`src/rtl/e603_subsys_misc_icb_buf.sv`:
```
// rtl/e603_subsys_misc_icb_buf.sv - window/alignment-checking ICB buffer in front of the misc register block
// Optional downstream response timeout: define E603_MISC_ICB_BUF_TMO_EN.
module e603_subsys_misc_icb_buf #(
  parameter logic [31:0] BASE_ADDR  = 32'h1001_0000,
  parameter int unsigned ERR_CNT_W  = 8,
  parameter logic [15:0] TMO_CYCLES = 16'd1024
) (
  input  logic                 clk,
  input  logic                 rst_n,
  input  logic                 i_icb_cmd_valid,
  output logic                 i_icb_cmd_ready,
  input  logic [31:0]          i_icb_cmd_addr,
  input  logic                 i_icb_cmd_read,
  input  logic [31:0]          i_icb_cmd_wdata,
  input  logic [3:0]           i_icb_cmd_wmask,
  output logic                 i_icb_rsp_valid,
  input  logic                 i_icb_rsp_ready,
  output logic [31:0]          i_icb_rsp_rdata,
  output logic                 i_icb_rsp_err,
  output logic                 o_icb_cmd_valid,
  input  logic                 o_icb_cmd_ready,
  output logic [11:0]          o_icb_cmd_addr,
  output logic                 o_icb_cmd_read,
  output logic [31:0]          o_icb_cmd_wdata,
  input  logic                 o_icb_rsp_valid,
  output logic                 o_icb_rsp_ready,
  input  logic [31:0]          o_icb_rsp_rdata,
  output logic [ERR_CNT_W-1:0] err_cnt
);

  typedef enum logic [1:0] {IDLE, CMD, WAIT, RSP} state_t;

  state_t      state_q, state_d;
  logic [11:0] addr_q,  addr_d;
  logic        read_q,  read_d;
  logic [31:0] wdata_q, wdata_d;
  logic [31:0] rdata_q, rdata_d;
  logic        err_q,   err_d;
  logic        cmd_legal;
  logic        dn_cmd_hs;
  logic        dn_rsp_hs;
  logic        up_rsp_hs;

  if (BASE_ADDR[11:0] != 12'h000) begin : g_base_unaligned
    $error("BASE_ADDR must be 4 KB aligned");
  end
  if (TMO_CYCLES == 16'd0) begin : g_tmo_zero
    $error("TMO_CYCLES must be non-zero");
  end

`ifdef E603_MISC_ICB_BUF_TMO_EN
  logic [15:0] tmo_cnt_q, tmo_cnt_d;
  logic        drop_pend_q, drop_pend_d;
`endif

  assign cmd_legal = (i_icb_cmd_addr[31:12] == BASE_ADDR[31:12]) &&
                     (i_icb_cmd_addr[1:0] == 2'b00) &&
                     (i_icb_cmd_read || (i_icb_cmd_wmask == 4'hF));

  assign dn_cmd_hs = o_icb_cmd_valid & o_icb_cmd_ready;
  assign dn_rsp_hs = o_icb_rsp_valid & o_icb_rsp_ready;
  assign up_rsp_hs = i_icb_rsp_valid & i_icb_rsp_ready;

  assign o_icb_cmd_addr  = addr_q;
  assign o_icb_cmd_read  = read_q;
  assign o_icb_cmd_wdata = wdata_q;
  assign i_icb_rsp_rdata = rdata_q;
  assign i_icb_rsp_err   = err_q;

  // Handshake outputs decode from registered state only; the misc slave ties
  // its cmd_ready to our rsp_ready, so rsp_ready must not look at cmd_ready.
  always_comb begin
    i_icb_cmd_ready = (state_q == IDLE);
    i_icb_rsp_valid = (state_q == RSP);
    o_icb_cmd_valid = (state_q == CMD);
    o_icb_rsp_ready = (state_q == CMD) || (state_q == WAIT);
`ifdef E603_MISC_ICB_BUF_TMO_EN
    if (drop_pend_q) begin
      o_icb_cmd_valid = 1'b0;
      o_icb_rsp_ready = 1'b1;
    end
`endif
  end

  always_comb begin
    state_d = state_q;
    addr_d  = addr_q;
    read_d  = read_q;
    wdata_d = wdata_q;
    rdata_d = rdata_q;
    err_d   = err_q;
    case (state_q)
      IDLE: begin
        if (i_icb_cmd_valid) begin
          if (cmd_legal) begin
            addr_d  = i_icb_cmd_addr[11:0];
            read_d  = i_icb_cmd_read;
            wdata_d = i_icb_cmd_wdata;
            state_d = CMD;
          end else begin
            rdata_d = 32'h0;
            err_d   = 1'b1;
            state_d = RSP;
          end
        end
      end
      CMD: begin
        if (dn_cmd_hs) begin
          if (dn_rsp_hs) begin
            rdata_d = read_q ? o_icb_rsp_rdata : 32'h0;
            err_d   = 1'b0;
            state_d = RSP;
          end else begin
            state_d = WAIT;
          end
        end
      end
      WAIT: begin
        if (dn_rsp_hs) begin
          rdata_d = read_q ? o_icb_rsp_rdata : 32'h0;
          err_d   = 1'b0;
          state_d = RSP;
        end
      end
      RSP: begin
        if (i_icb_rsp_ready) state_d = IDLE;
      end
      default: state_d = IDLE;
    endcase

`ifdef E603_MISC_ICB_BUF_TMO_EN
    tmo_cnt_d   = 16'h0;
    drop_pend_d = drop_pend_q;
    if (drop_pend_q && o_icb_rsp_valid) drop_pend_d = 1'b0;
    // The counter only runs while a command is actually visible downstream.
    if (((state_q == CMD) || (state_q == WAIT)) && !drop_pend_q) begin
      tmo_cnt_d = tmo_cnt_q + 16'd1;
      if ((tmo_cnt_q == TMO_CYCLES - 16'd1) && (state_d != RSP)) begin
        state_d     = RSP;
        rdata_d     = 32'h0;
        err_d       = 1'b1;
        tmo_cnt_d   = 16'h0;
        drop_pend_d = (state_q == WAIT) || dn_cmd_hs;
      end
    end
`endif
  end

  always_ff @(posedge clk or negedge rst_n) begin
    if (!rst_n) begin
      state_q <= IDLE;
      addr_q  <= 12'h0;
      read_q  <= 1'b0;
      wdata_q <= 32'h0;
      rdata_q <= 32'h0;
      err_q   <= 1'b0;
    end else begin
      state_q <= state_d;
      addr_q  <= addr_d;
      read_q  <= read_d;
      wdata_q <= wdata_d;
      rdata_q <= rdata_d;
      err_q   <= err_d;
    end
  end

`ifdef E603_MISC_ICB_BUF_TMO_EN
  always_ff @(posedge clk or negedge rst_n) begin
    if (!rst_n) begin
      tmo_cnt_q   <= 16'h0;
      drop_pend_q <= 1'b0;
    end else begin
      tmo_cnt_q   <= tmo_cnt_d;
      drop_pend_q <= drop_pend_d;
    end
  end
`endif

  always_ff @(posedge clk or negedge rst_n) begin
    if (!rst_n) begin
      err_cnt <= '0;
    end else if (up_rsp_hs && err_q && (err_cnt != {ERR_CNT_W{1'b1}})) begin
      err_cnt <= err_cnt + {{(ERR_CNT_W-1){1'b0}}, 1'b1};
    end
  end

endmodule

```
`config.mk`:
```
export PLATFORM = ihp-sg13g2
export DESIGN_NAME = e603_subsys_misc_icb_buf
export DESIGN_NICKNAME = d
export VERILOG_FILES = /design/src/rtl/e603_subsys_misc_icb_buf.sv
export SDC_FILE = /design/constraint.sdc
export NUM_CORES = 1
export LEC_CHECK = 0
export BUFFER_PORTS_ARGS = -buffer_cell sg13g2_buf_2
export CORE_UTILIZATION = 43
export DETAILED_ROUTE_END_ITERATION = 12
export GPL_TIMING_DRIVEN = 1
export PLACE_DENSITY = 0.78
export SLEW_MARGIN = 20
export SYNTH_ARGS = -nofsm -noshare
export SYNTH_HDL_FRONTEND = slang
export SYNTH_SLANG_ARGS = --single-unit
```
`constraint.sdc`:
```
create_clock -name clk -period 1.1 [get_ports clk]
set_input_delay 0.055 -clock clk [delete_from_list [all_inputs] [get_ports clk]]
set_output_delay 0.055 -clock clk [all_outputs]
set_load 0.005 [all_outputs]
```
## Word level (Yosys, flattened, before mapping)

Index checks and enable logic that the tools add are counted.

| storage, ports and cells | value |
|---|---|
| bits in registers | 88 |
| latch bits | 0 |
| bits in writable memories | 0 |
| memory bits (read-only) | 0 |
| input bits | 107 |
| output and inout port bits | 90 |
| logic and storage cells | 52 |
| memories | 0 |

| cells by class | value |
|---|---|
| $add $sub $neg | 1 |
| multipliers | 0 |
| divide/modulo/power cells | 0 |
| magnitude comparators | 0 |
| equal/unequal tests | 11 |
| shift-type cells | 0 |
| multiplexer cells | 18 |
| bitwise logic cells | 3 |
| reduce and logical (&&, ||, !) cells | 12 |

Operators with widths:

| cell | count |
|---|---|
| $mux W32 | 5 |
| $pmux W32 S3 | 1 |
| $eq A20 B17 Y1 const B | 1 |
| $mux W2 | 5 |
| $add A8 B1 Y8 const B | 1 |
| $ne A8 B8 Y1 const B | 1 |
| $pmux W2 S4 | 1 |
| $reduce_and A4 Y1 | 2 |
| $ne A2 B2 Y1 const B | 3 |
| $mux W1 | 5 |
| $eq A2 B2 Y1 const B | 2 |
| $eq A4 B4 Y1 const B | 1 |
| $logic_and A1 B1 Y1 | 4 |
| $logic_not A2 Y1 | 2 |
| $ne A2 B1 Y1 const B | 2 |
| $and A1 B1 Y1 | 3 |
| $pmux W1 S3 | 1 |
| $reduce_and A3 Y1 | 1 |
| $reduce_bool A3 Y1 | 1 |
| $eq A2 B1 Y1 const B | 1 |
| $logic_or A1 B1 Y1 | 2 |

## Longest topological paths before layout

Gate-level depths: netlist of the first run.

| depth | value |
|---|---|
| depth in word-level cells | 6 |
| mapped depth | 8 |
| depth with buffers taken out | 5 |

## Worst setup path after synthesis of the first run

Ideal clock, no wire load.

| timing path | value |
|---|---|
| kind | flip-flop to flip-flop |
| start point | register state_q[0] |
| end point | register read_q, in the netlist o_icb_cmd_read |
| setup time | 0.122 ns |
| data arrival time | 1.128 ns |
| required time | 0.978 ns |
| setup slack | -0.150 ns |
| cell stages (with the launch flop) | 9 |
| buffers on the path | 3 |
| period minus slack after synthesis | 1.250 ns |
| path through | dfrbpq_1 > buf_16 > nor4_2 > nand4_1 > nor3_2 > and2_1 > buf_8 > buf_16 > mux2_1 |

| between the ends | value |
|---|---|
| word-level cells in the longest chain between the ends | 2 |

Ends and longest elaborated chain:

| what | RTL line | source |
|---|---|---|
| start, declared | 33 | `state_t state_q, state_d;` |
| start signal, assigned | 158 | `state_q <= state_d;` |
| $logic_not A2 Y1 | 92 | `case (state_q)` |
| $reduce_and A3 Y1 (no line) | -- |  |
| end signal, assigned | 160 | `read_q <= read_d;` |
| end, declared | 35 | `logic read_q, read_d;` |

No other way between the ends.
A chain may end at the register's enable or synchronous reset.

## Final worst setup path of the first run

| timing path | value |
|---|---|
| start point | register state_q[1] |
| end point | register addr_q[9], in the netlist o_icb_cmd_addr[9] |

| between the ends | value |
|---|---|
| word-level cells in the longest chain between the ends | 2 |

Ends and longest elaborated chain:

| what | RTL line | source |
|---|---|---|
| $logic_not A2 Y1 | 92 |  |
| $reduce_and A3 Y1 (no line) | -- |  |
| end signal, assigned | 159 | `addr_q <= addr_d;` |
| end, declared | 34 | `logic [11:0] addr_q, addr_d;` |

No other way between the ends.

==> impl_metrics.py, run 1 <==
metrics = {
    "status": {
        "outcome": "finished with violations",
        "violations": "fanout limit, setup timing",
    },
    "placement": {
        "hpwl_mm": 13.2,
        "numPortBuffers": 196,
        "dp_cells": 502,
        "gp_congestion": 0.593,
    },
    "clocking": {
        "cts_tree": "built",
        "cts_sinks": 88,
        "clkTransAtPathRegs_ps": 30,
        "htreeDepth": 4,
        "insertion_delay_ps": 340,
        "ctsLongestPathBuffers": 2,
        "clockRootBuffer": "buf_4",
        "cts_buffers": 17,
    },
    "synth": {
        "synth_seq_area_share": 0.618,
        "avgSynthCellArea_um2": 25.7,
        "syn_area_mm2": 0.00697,
        "yosysUniqueCellTypes": 26,
        "ys_ff_latch": 88,
        "synthCells": 271,
        "synthesis.nets": 378,
        "yosys_warnings": 1,
        "yosys.area.top_type": "dfrbpq_1",
        "synthTopCellsByCount": "88 x dfrbpq_1, 74 x mux2_1, 35 x and2_1",
        "synth.top_cell.area_share": 0.618,
        "synth_area_leaders": "dfrbpq_1 62%, mux2_1 19%, and2_1 4.6%, buf_16 3.9%, mux2_2 1.4%",
        "synth_ff_type": "dfrbpq_1",
        "yosysMostFrequentCell": "dfrbpq_1",
    },
    "route": {
        "via_count": 3207,
        "viasPerCell": 5.21,
        "drt-pass1-iter-count": 4,
        "ant_nets": 0,
        "wl_metal4_um": 153,
        "drt-wirelength-per-cell_um": 29.5,
        "drc_errors": 0,
        "drt-metal2-wl_mm": 10.6,
        "dr_wl_metal3_mm": 7.39,
        "drt_iter0_drc": 153,
        "wl_mm": 18.2,
    },
    "power": {
        "p_total_uw": 8130,
        "peakVddDrop_mv": 12.3,
        "power_density_mw_per_mm2": 741,
        "p_leak_uw": 0.421,
    },
    "setup_path": {
        "endpoint_kind": "flip-flop",
        "cpPeakStageDelay_ps": 180,
        "r2r-end": "o_icb_cmd_addr[9]",
        "reg2reg_setup_slack_ps": -80,
        "path_cells": "nor4_2 > nand4_1 > nor3_2 > and2_2 > buf_8 > buf_8 > mux2_2",
        "worst_ep_arrival_time_ps": 1390,
        "worstSetupPathDepth": 7,
        "reg2regPathDepth": 7,
        "crit_fanout": 8,
        "cp_top_family": "simple AND/OR/NAND/NOR gates",
        "crit_top_cell": "buf_8",
        "cp_slowest_cell": "dfrbpq_2",
        "path_class": "reg2reg",
        "worst_setup_path_start_kind": "flip-flop",
        "crit_buf_inv": 2,
        "rr_startpoint": "state_q[1]",
        "required_ps": 1320,
    },
    "final_layout": {
        "num-fill-cells": 656,
        "multi_input_area_mm2": 0.00230,
        "fin_cells": 616,
        "regArea_mm2": 0.00431,
        "finalNetCount": 711,
        "fin_util": 0.694,
        "area_growth_syn_to_layout_pct": 57.3,
        "drive_gt1_frac": 0.427,
        "antenna_cells": 0,
    },
    "timing": {
        "hold_violations": 0,
        "fin_ws_ps": -75.7,
        "hold_slack_ps": 23.3,
        "clock_skew_ps": 4.47,
        "period_share": 1.07,
        "finalSetupViolCount": 77,
        "worst_pin_slew_ps": 244,
        "drv_fanout": 1,
        "rsz0062_at_grt": "true",
        "slew_headroom": 0.903,
        "maxSlewViolCount": 0,
        "fmax_ghz": 0.851,
        "min_period_ps": 1180,
    },
    "hold_path": {
        "hold_depth": 3,
        "hp-class": "in2reg",
        "hp-start": "o_icb_rsp_valid",
        "hold_end": "state_q[1]",
    },
    "die": {
        "start_util": 0.441,
        "core_area_mm2": 0.0158,
        "rows": 33,
        "die_w_um": 162,
        "io_pins": 197,
        "tapCellCount": 0,
        "die_h_um": 162,
        "die-area_mm2": 0.0263,
    },
    "global_route": {
        "grt_pass1_wl_mm": 26.7,
        "grt_antenna_before_repair": 0,
        "grt_max_degree": 17,
        "grtUsageTotal": 0.0924,
        "grt_pass1_vias": 3534,
        "overflow": 0,
    },
    "run": {
        "drv_cap": 0,
    },
}
## cells in the final DEF, fill, tap and decap left out, drive strengths merged, types with 3 or more instances in the layout
cell	Yosys	layout
nand3	5	5
inv	3	11
nor4	5	5
a21oi	3	3
nand4	4	4
nor3	3	3
nand2	7	7
and2	35	35
dlygate4sd3	0	77
nor2b	6	6
buf	14	273
dfrbpq	88	88
mux2	79	79
nor2	8	8
## timing repair
action	4_1_cts	5_1_grt
pin swaps	6	7
gates resized for setup	17	21
hold endpoints to repair	76	1
setup buffers	3	2
endpoints found under the setup margin	84	86
hold buffers	77	1
## power by group
group	switching (uW)	internal (uW)	total [uW]
combinational	536	996	1530
clock	849	1180	2030
sequential	71.8	4490	4560
total	1460	6670	8130
## layer usage
layer,global-route usage,part of all wire,vias to the layer above
Metal4,0,0.0084,0
Metal5,0,0,-
Metal3,0.137,0.41,40
Metal1,-,-,1686
Metal2,0.245,0.58,1481
## how the worst max path moves through the flow
stage	to	from
3_5_place_dp	i_icb_rsp_rdata[27]	state_q[1]
3_3_place_gp	o_icb_cmd_wdata[1]	i_icb_cmd_addr[18]
2_1_floorplan	o_icb_cmd_read	state_q[1]
6_report	o_icb_cmd_addr[9]	state_q[1]
4_1_cts	o_icb_cmd_wdata[1]	state_q[1]
5_1_grt	o_icb_cmd_wdata[0]	state_q[1]
## cells by family (layout without fill, tap and decap cells)
group	Yosys count	after routing	synth area share
simple gates	75	75	0.0986
buf+inv	17	362	0.0552
flops	88	88	0.618
compound gates	8	8	0.0125
xor+xnor	4	4	0.00833
mux	79	79	0.207
## state kept, by name, indices dropped and copies added, names as in the netlist
register and flops:
err_cnt 8, i_icb_rsp_err 1, i_icb_rsp_rdata 32, o_icb_cmd_addr 12, o_icb_cmd_read 1, o_icb_cmd_wdata 32
state_q 2
## worst min-delay path: stages
cell and delay [ps]:
buf_2 70, o21ai_1 60, a21o_1 130
## layout make-up
type                       instances  area share
clock buffer                      23      0.0397
clock inverter                     8     0.00397
inverter                           3     0.00149
multi-input combinational        166       0.209
sequential                        88       0.393
timing repair buffer             328       0.352
## per-stage QoR
| stage | cell area (um2) | TNS [ps] | setup slack (ps) |
|---|---|---|---|
| 2_1_floorplan | 7000 | -6360 | -131 |
| 3_3_place_gp | 8880 | -10270 | -165 |
| 3_5_place_dp | 8880 | -11190 | -179 |
| 4_1_cts | 10800 | -5180 | -99.1 |
| 5_1_grt | 11000 | -8930 | -150 |
| 6_report | 11000 | -3040 | -75.7 |
Note: power is estimated with default switching activity, not from simulation.
==> run 2, diff against run 1 <==
--- a/config.mk
+++ b/config.mk
@@ -5,8 +5,9 @@
 export SDC_FILE = /design/constraint.sdc
 export NUM_CORES = 1
 export LEC_CHECK = 0
+export ABC_AREA = 1
 export BUFFER_PORTS_ARGS = -buffer_cell sg13g2_buf_2
-export CORE_UTILIZATION = 43
+export CORE_UTILIZATION = 44
 export DETAILED_ROUTE_END_ITERATION = 12
 export GPL_TIMING_DRIVEN = 1
 export PLACE_DENSITY = 0.78
==> impl_metrics.py, run 2 <==
metrics = {
    "route": {
        "drt_iter0_drc": 239,
        "viasPerCell": 5.59,
        "via_count": 4782,
        "drt-metal2-wl_mm": 13.4,
        "drc_errors": 0,
        "drt-wirelength-per-cell_um": 27.2,
        "dr_wl_metal3_mm": 8.31,
        "wl_metal4_mm": 1.61,
        "wl_mm": 23.3,
        "ant_nets": 0,
        "drt-pass1-iter-count": 5,
    },
    "power": {
        "p_seq_frac": 0.540,
        "switchingPower_uw": 1750,
        "p_leak_uw": 0.401,
        "switching_share": 0.206,
        "internal_power_uw": 6720,
        "power_density_mw_per_mm2": 690,
        "power_frac_comb": 0.227,
        "clkPwrFrac": 0.232,
        "peakVddDrop_mv": 8.29,
    },
    "timing": {
        "fmax_ghz": 0.861,
        "tns_ps": -726,
        "drv_fanout": 1,
        "maxSlewViolCount": 0,
        "min_period_ps": 1160,
        "period_share": 1.06,
        "worst_pin_slew_ps": 238,
        "hold_violations": 0,
        "clock_skew_ps": 5.00,
        "slew_headroom": 0.905,
        "finalSetupViolCount": 56,
        "rsz0062_at_grt": "true",
        "fin_ws_ps": -61.3,
    },
    "final_layout": {
        "drive_gt1_frac": 0.367,
        "num-fill-cells": 698,
        "fin_cells": 856,
        "final_cell_mix": "208 x buf_2, 150 x nand2_1, 86 x dfrbpq_1, 85 x nand3_1, 77 x dlygate4sd3_1",
        "finalNetCount": 957,
        "multi_input_area_mm2": 0.00302,
        "area_growth_syn_to_layout_pct": 63.8,
        "antenna_cells": 0,
        "final_common_cell": "buf_2",
        "regArea_mm2": 0.00431,
    },
    "clocking": {
        "clkTransAtPathRegs_ps": 30,
        "ctsLongestPathBuffers": 2,
        "insertion_delay_ps": 340,
        "cts_sinks": 88,
        "clockRootBuffer": "buf_4",
        "cts_tree": "built",
        "htreeDepth": 4,
        "cts_buffers": 17,
    },
    "synth": {
        "synthTopCellsByCount": "185 x nand2_1, 88 x dfrbpq_1, 85 x nand3_1",
        "syn_area_mm2": 0.00750,
        "yosysMostFrequentCell": "nand2_1",
        "avgSynthCellArea_um2": 15.4,
        "ys_ff_latch": 88,
        "synth_area_leaders": "dfrbpq_1 58%, nand2_1 18%, nand3_1 10%, nor2b_1 4.2%, nor2_1 2.3%",
        "yosys_warnings": 1,
        "synthesis.nets": 593,
        "synthCells": 486,
        "yosys.area.top_type": "dfrbpq_1",
        "yosysUniqueCellTypes": 21,
        "synth.top_cell.area_share": 0.575,
        "synth_ff_type": "dfrbpq_1",
        "synth_seq_area_share": 0.575,
    },
    "die": {
        "core_area_mm2": 0.0167,
        "die-area_mm2": 0.0274,
        "rows": 34,
        "start_util": 0.448,
        "die_w_um": 166,
        "tapCellCount": 0,
        "io_pins": 197,
        "die_h_um": 166,
    },
    "global_route": {
        "grtUsageTotal": 0.110,
        "overflow": 0,
        "grt_antenna_before_repair": 0,
        "grt_max_degree": 17,
        "grt_pass1_wl_mm": 33.5,
        "grt_pass1_vias": 4689,
    },
    "status": {
        "violations": "fanout limit, setup timing",
        "outcome": "finished with violations",
    },
    "setup_path": {
        "path_class": "reg2reg",
        "crit_buf_inv": 3,
        "reg2reg_setup_slack_ps": -60,
        "cp_slowest_cell": "dfrbpq_2",
        "required_ps": 1320,
        "cpPeakStageDelay_ps": 210,
        "path_cells": "buf_2 > xor2_1 > nand2_2 > buf_8 > buf_4 > nor2b_1 > nand3_1 > nand2_1",
        "cp_top_family": "simple AND/OR/NAND/NOR gates",
        "worst_ep_arrival_time_ps": 1380,
        "crit_fanout": 8,
        "endpoint_kind": "flip-flop",
        "worst_setup_path_start_kind": "flip-flop",
    },
    "placement": {
        "gp_congestion": 0.585,
        "preCtsSetupSlack_ps": -182,
        "hpwl_mm": 15.8,
        "numPortBuffers": 196,
        "dp_cells": 737,
    },
    "run": {
        "drv_cap": 0,
    },
    "hold_path": {
        "hp-class": "in2reg",
    },
}
-- run 2: cell types whose count changed in the layout (fill, tap and decap cells not counted), sizes merged, moves of 5 or more --
cell / before / now
nand2: 7 / 188
nand3: 5 / 85
mux2: 79 / 0
buf: 273 / 312
and2: 35 / 1
nor2b: 6 / 35
nor2: 8 / 26
inv: 11 / 26
nor4: 5 / 0
-- run 2: timing repair --
action | in CTS | in global routing
gates resized for setup | 21 | 66
hold endpoints to repair | 77 | 0
setup endpoints to repair | 60 | 88
pin swaps | 11 | 22
hold buffers | 78 | 0
setup buffers | 10 | 10
-- run 2: path summary, 6_finish.rpt --
kind	cells past startpoint	end	startpoint
setup / recovery	8	i_icb_rsp_rdata[19]	state_q[0]
hold / removal	4	state_q[1]	i_icb_rsp_ready
setup reg to reg	8	i_icb_rsp_rdata[19]	state_q[0]
hold reg to reg	1	o_icb_cmd_addr[0]	o_icb_cmd_addr[0]
max in group asynchronous	4	o_icb_cmd_wdata[10]	rst_n
min in group asynchronous	2	state_q[0]	rst_n
-- run 2: logic make-up (layout without fill, tap and decap cells) --
family                 count (synthesis)  count (layout)  synth area share
AO/OA/AOI/OAI                          6               6           0.00775
XOR/XNOR                               5               5           0.00968
buffers and inverters                 45             415            0.0416
AND/OR/NAND/NOR                      342             342             0.366
flip-flops                            88              88             0.575
-- run 2: layer usage --
layer / share of wire / GRT usage
Metal4: 0.069 / 0.00927
Metal3: 0.36 / 0.140
Metal5: 0 / 0
Metal2: 0.57 / 0.313
-- run 2: worst min-delay path: cells and delay by family --
| kind | cells | cell delay [ps] |
|---|---|---|
| buf+inv | 2 | 100 |
| compound gates | 2 | 180 |
-- run 2: cell type report --
type / instances / share of cell area
flip-flops and latches: 88 / 0.351
clock inverters: 8 / 0.00355
multi-input cells: 353 / 0.246
clock buffers: 17 / 0.0319
inverters: 18 / 0.00828
repair buffers: 372 / 0.359
-- run 2: metrics by stage --
step | power, uW | cell area (um2) | hold slack [ps] | util
2_1_floorplan | 5150 | 7500 | 152 | -
3_3_place_gp | 5880 | 9890 | 232 | 0.591
3_5_place_dp | 5920 | 9890 | 232 | 0.592
4_1_cts | 8160 | 11800 | 37.6 | 0.707
5_1_grt | 8750 | 12300 | 34.7 | 0.734
6_report | 8470 | 12300 | 38.8 | 0.734
-- run 2: power groups by stage --
| stage | Combinational [uW] | Sequential (uW) | Clock, uW |
|---|---|---|---|
| finish | 1920 | 4580 | 1970 |
| global route | 2070 | 4580 | 2100 |
| CTS | 1600 | 4580 | 1990 |
| detailed placement | 1300 | 4620 | 0 |
| global placement | 1270 | 4610 | 0 |
| floorplan | 542 | 4610 | 0 |
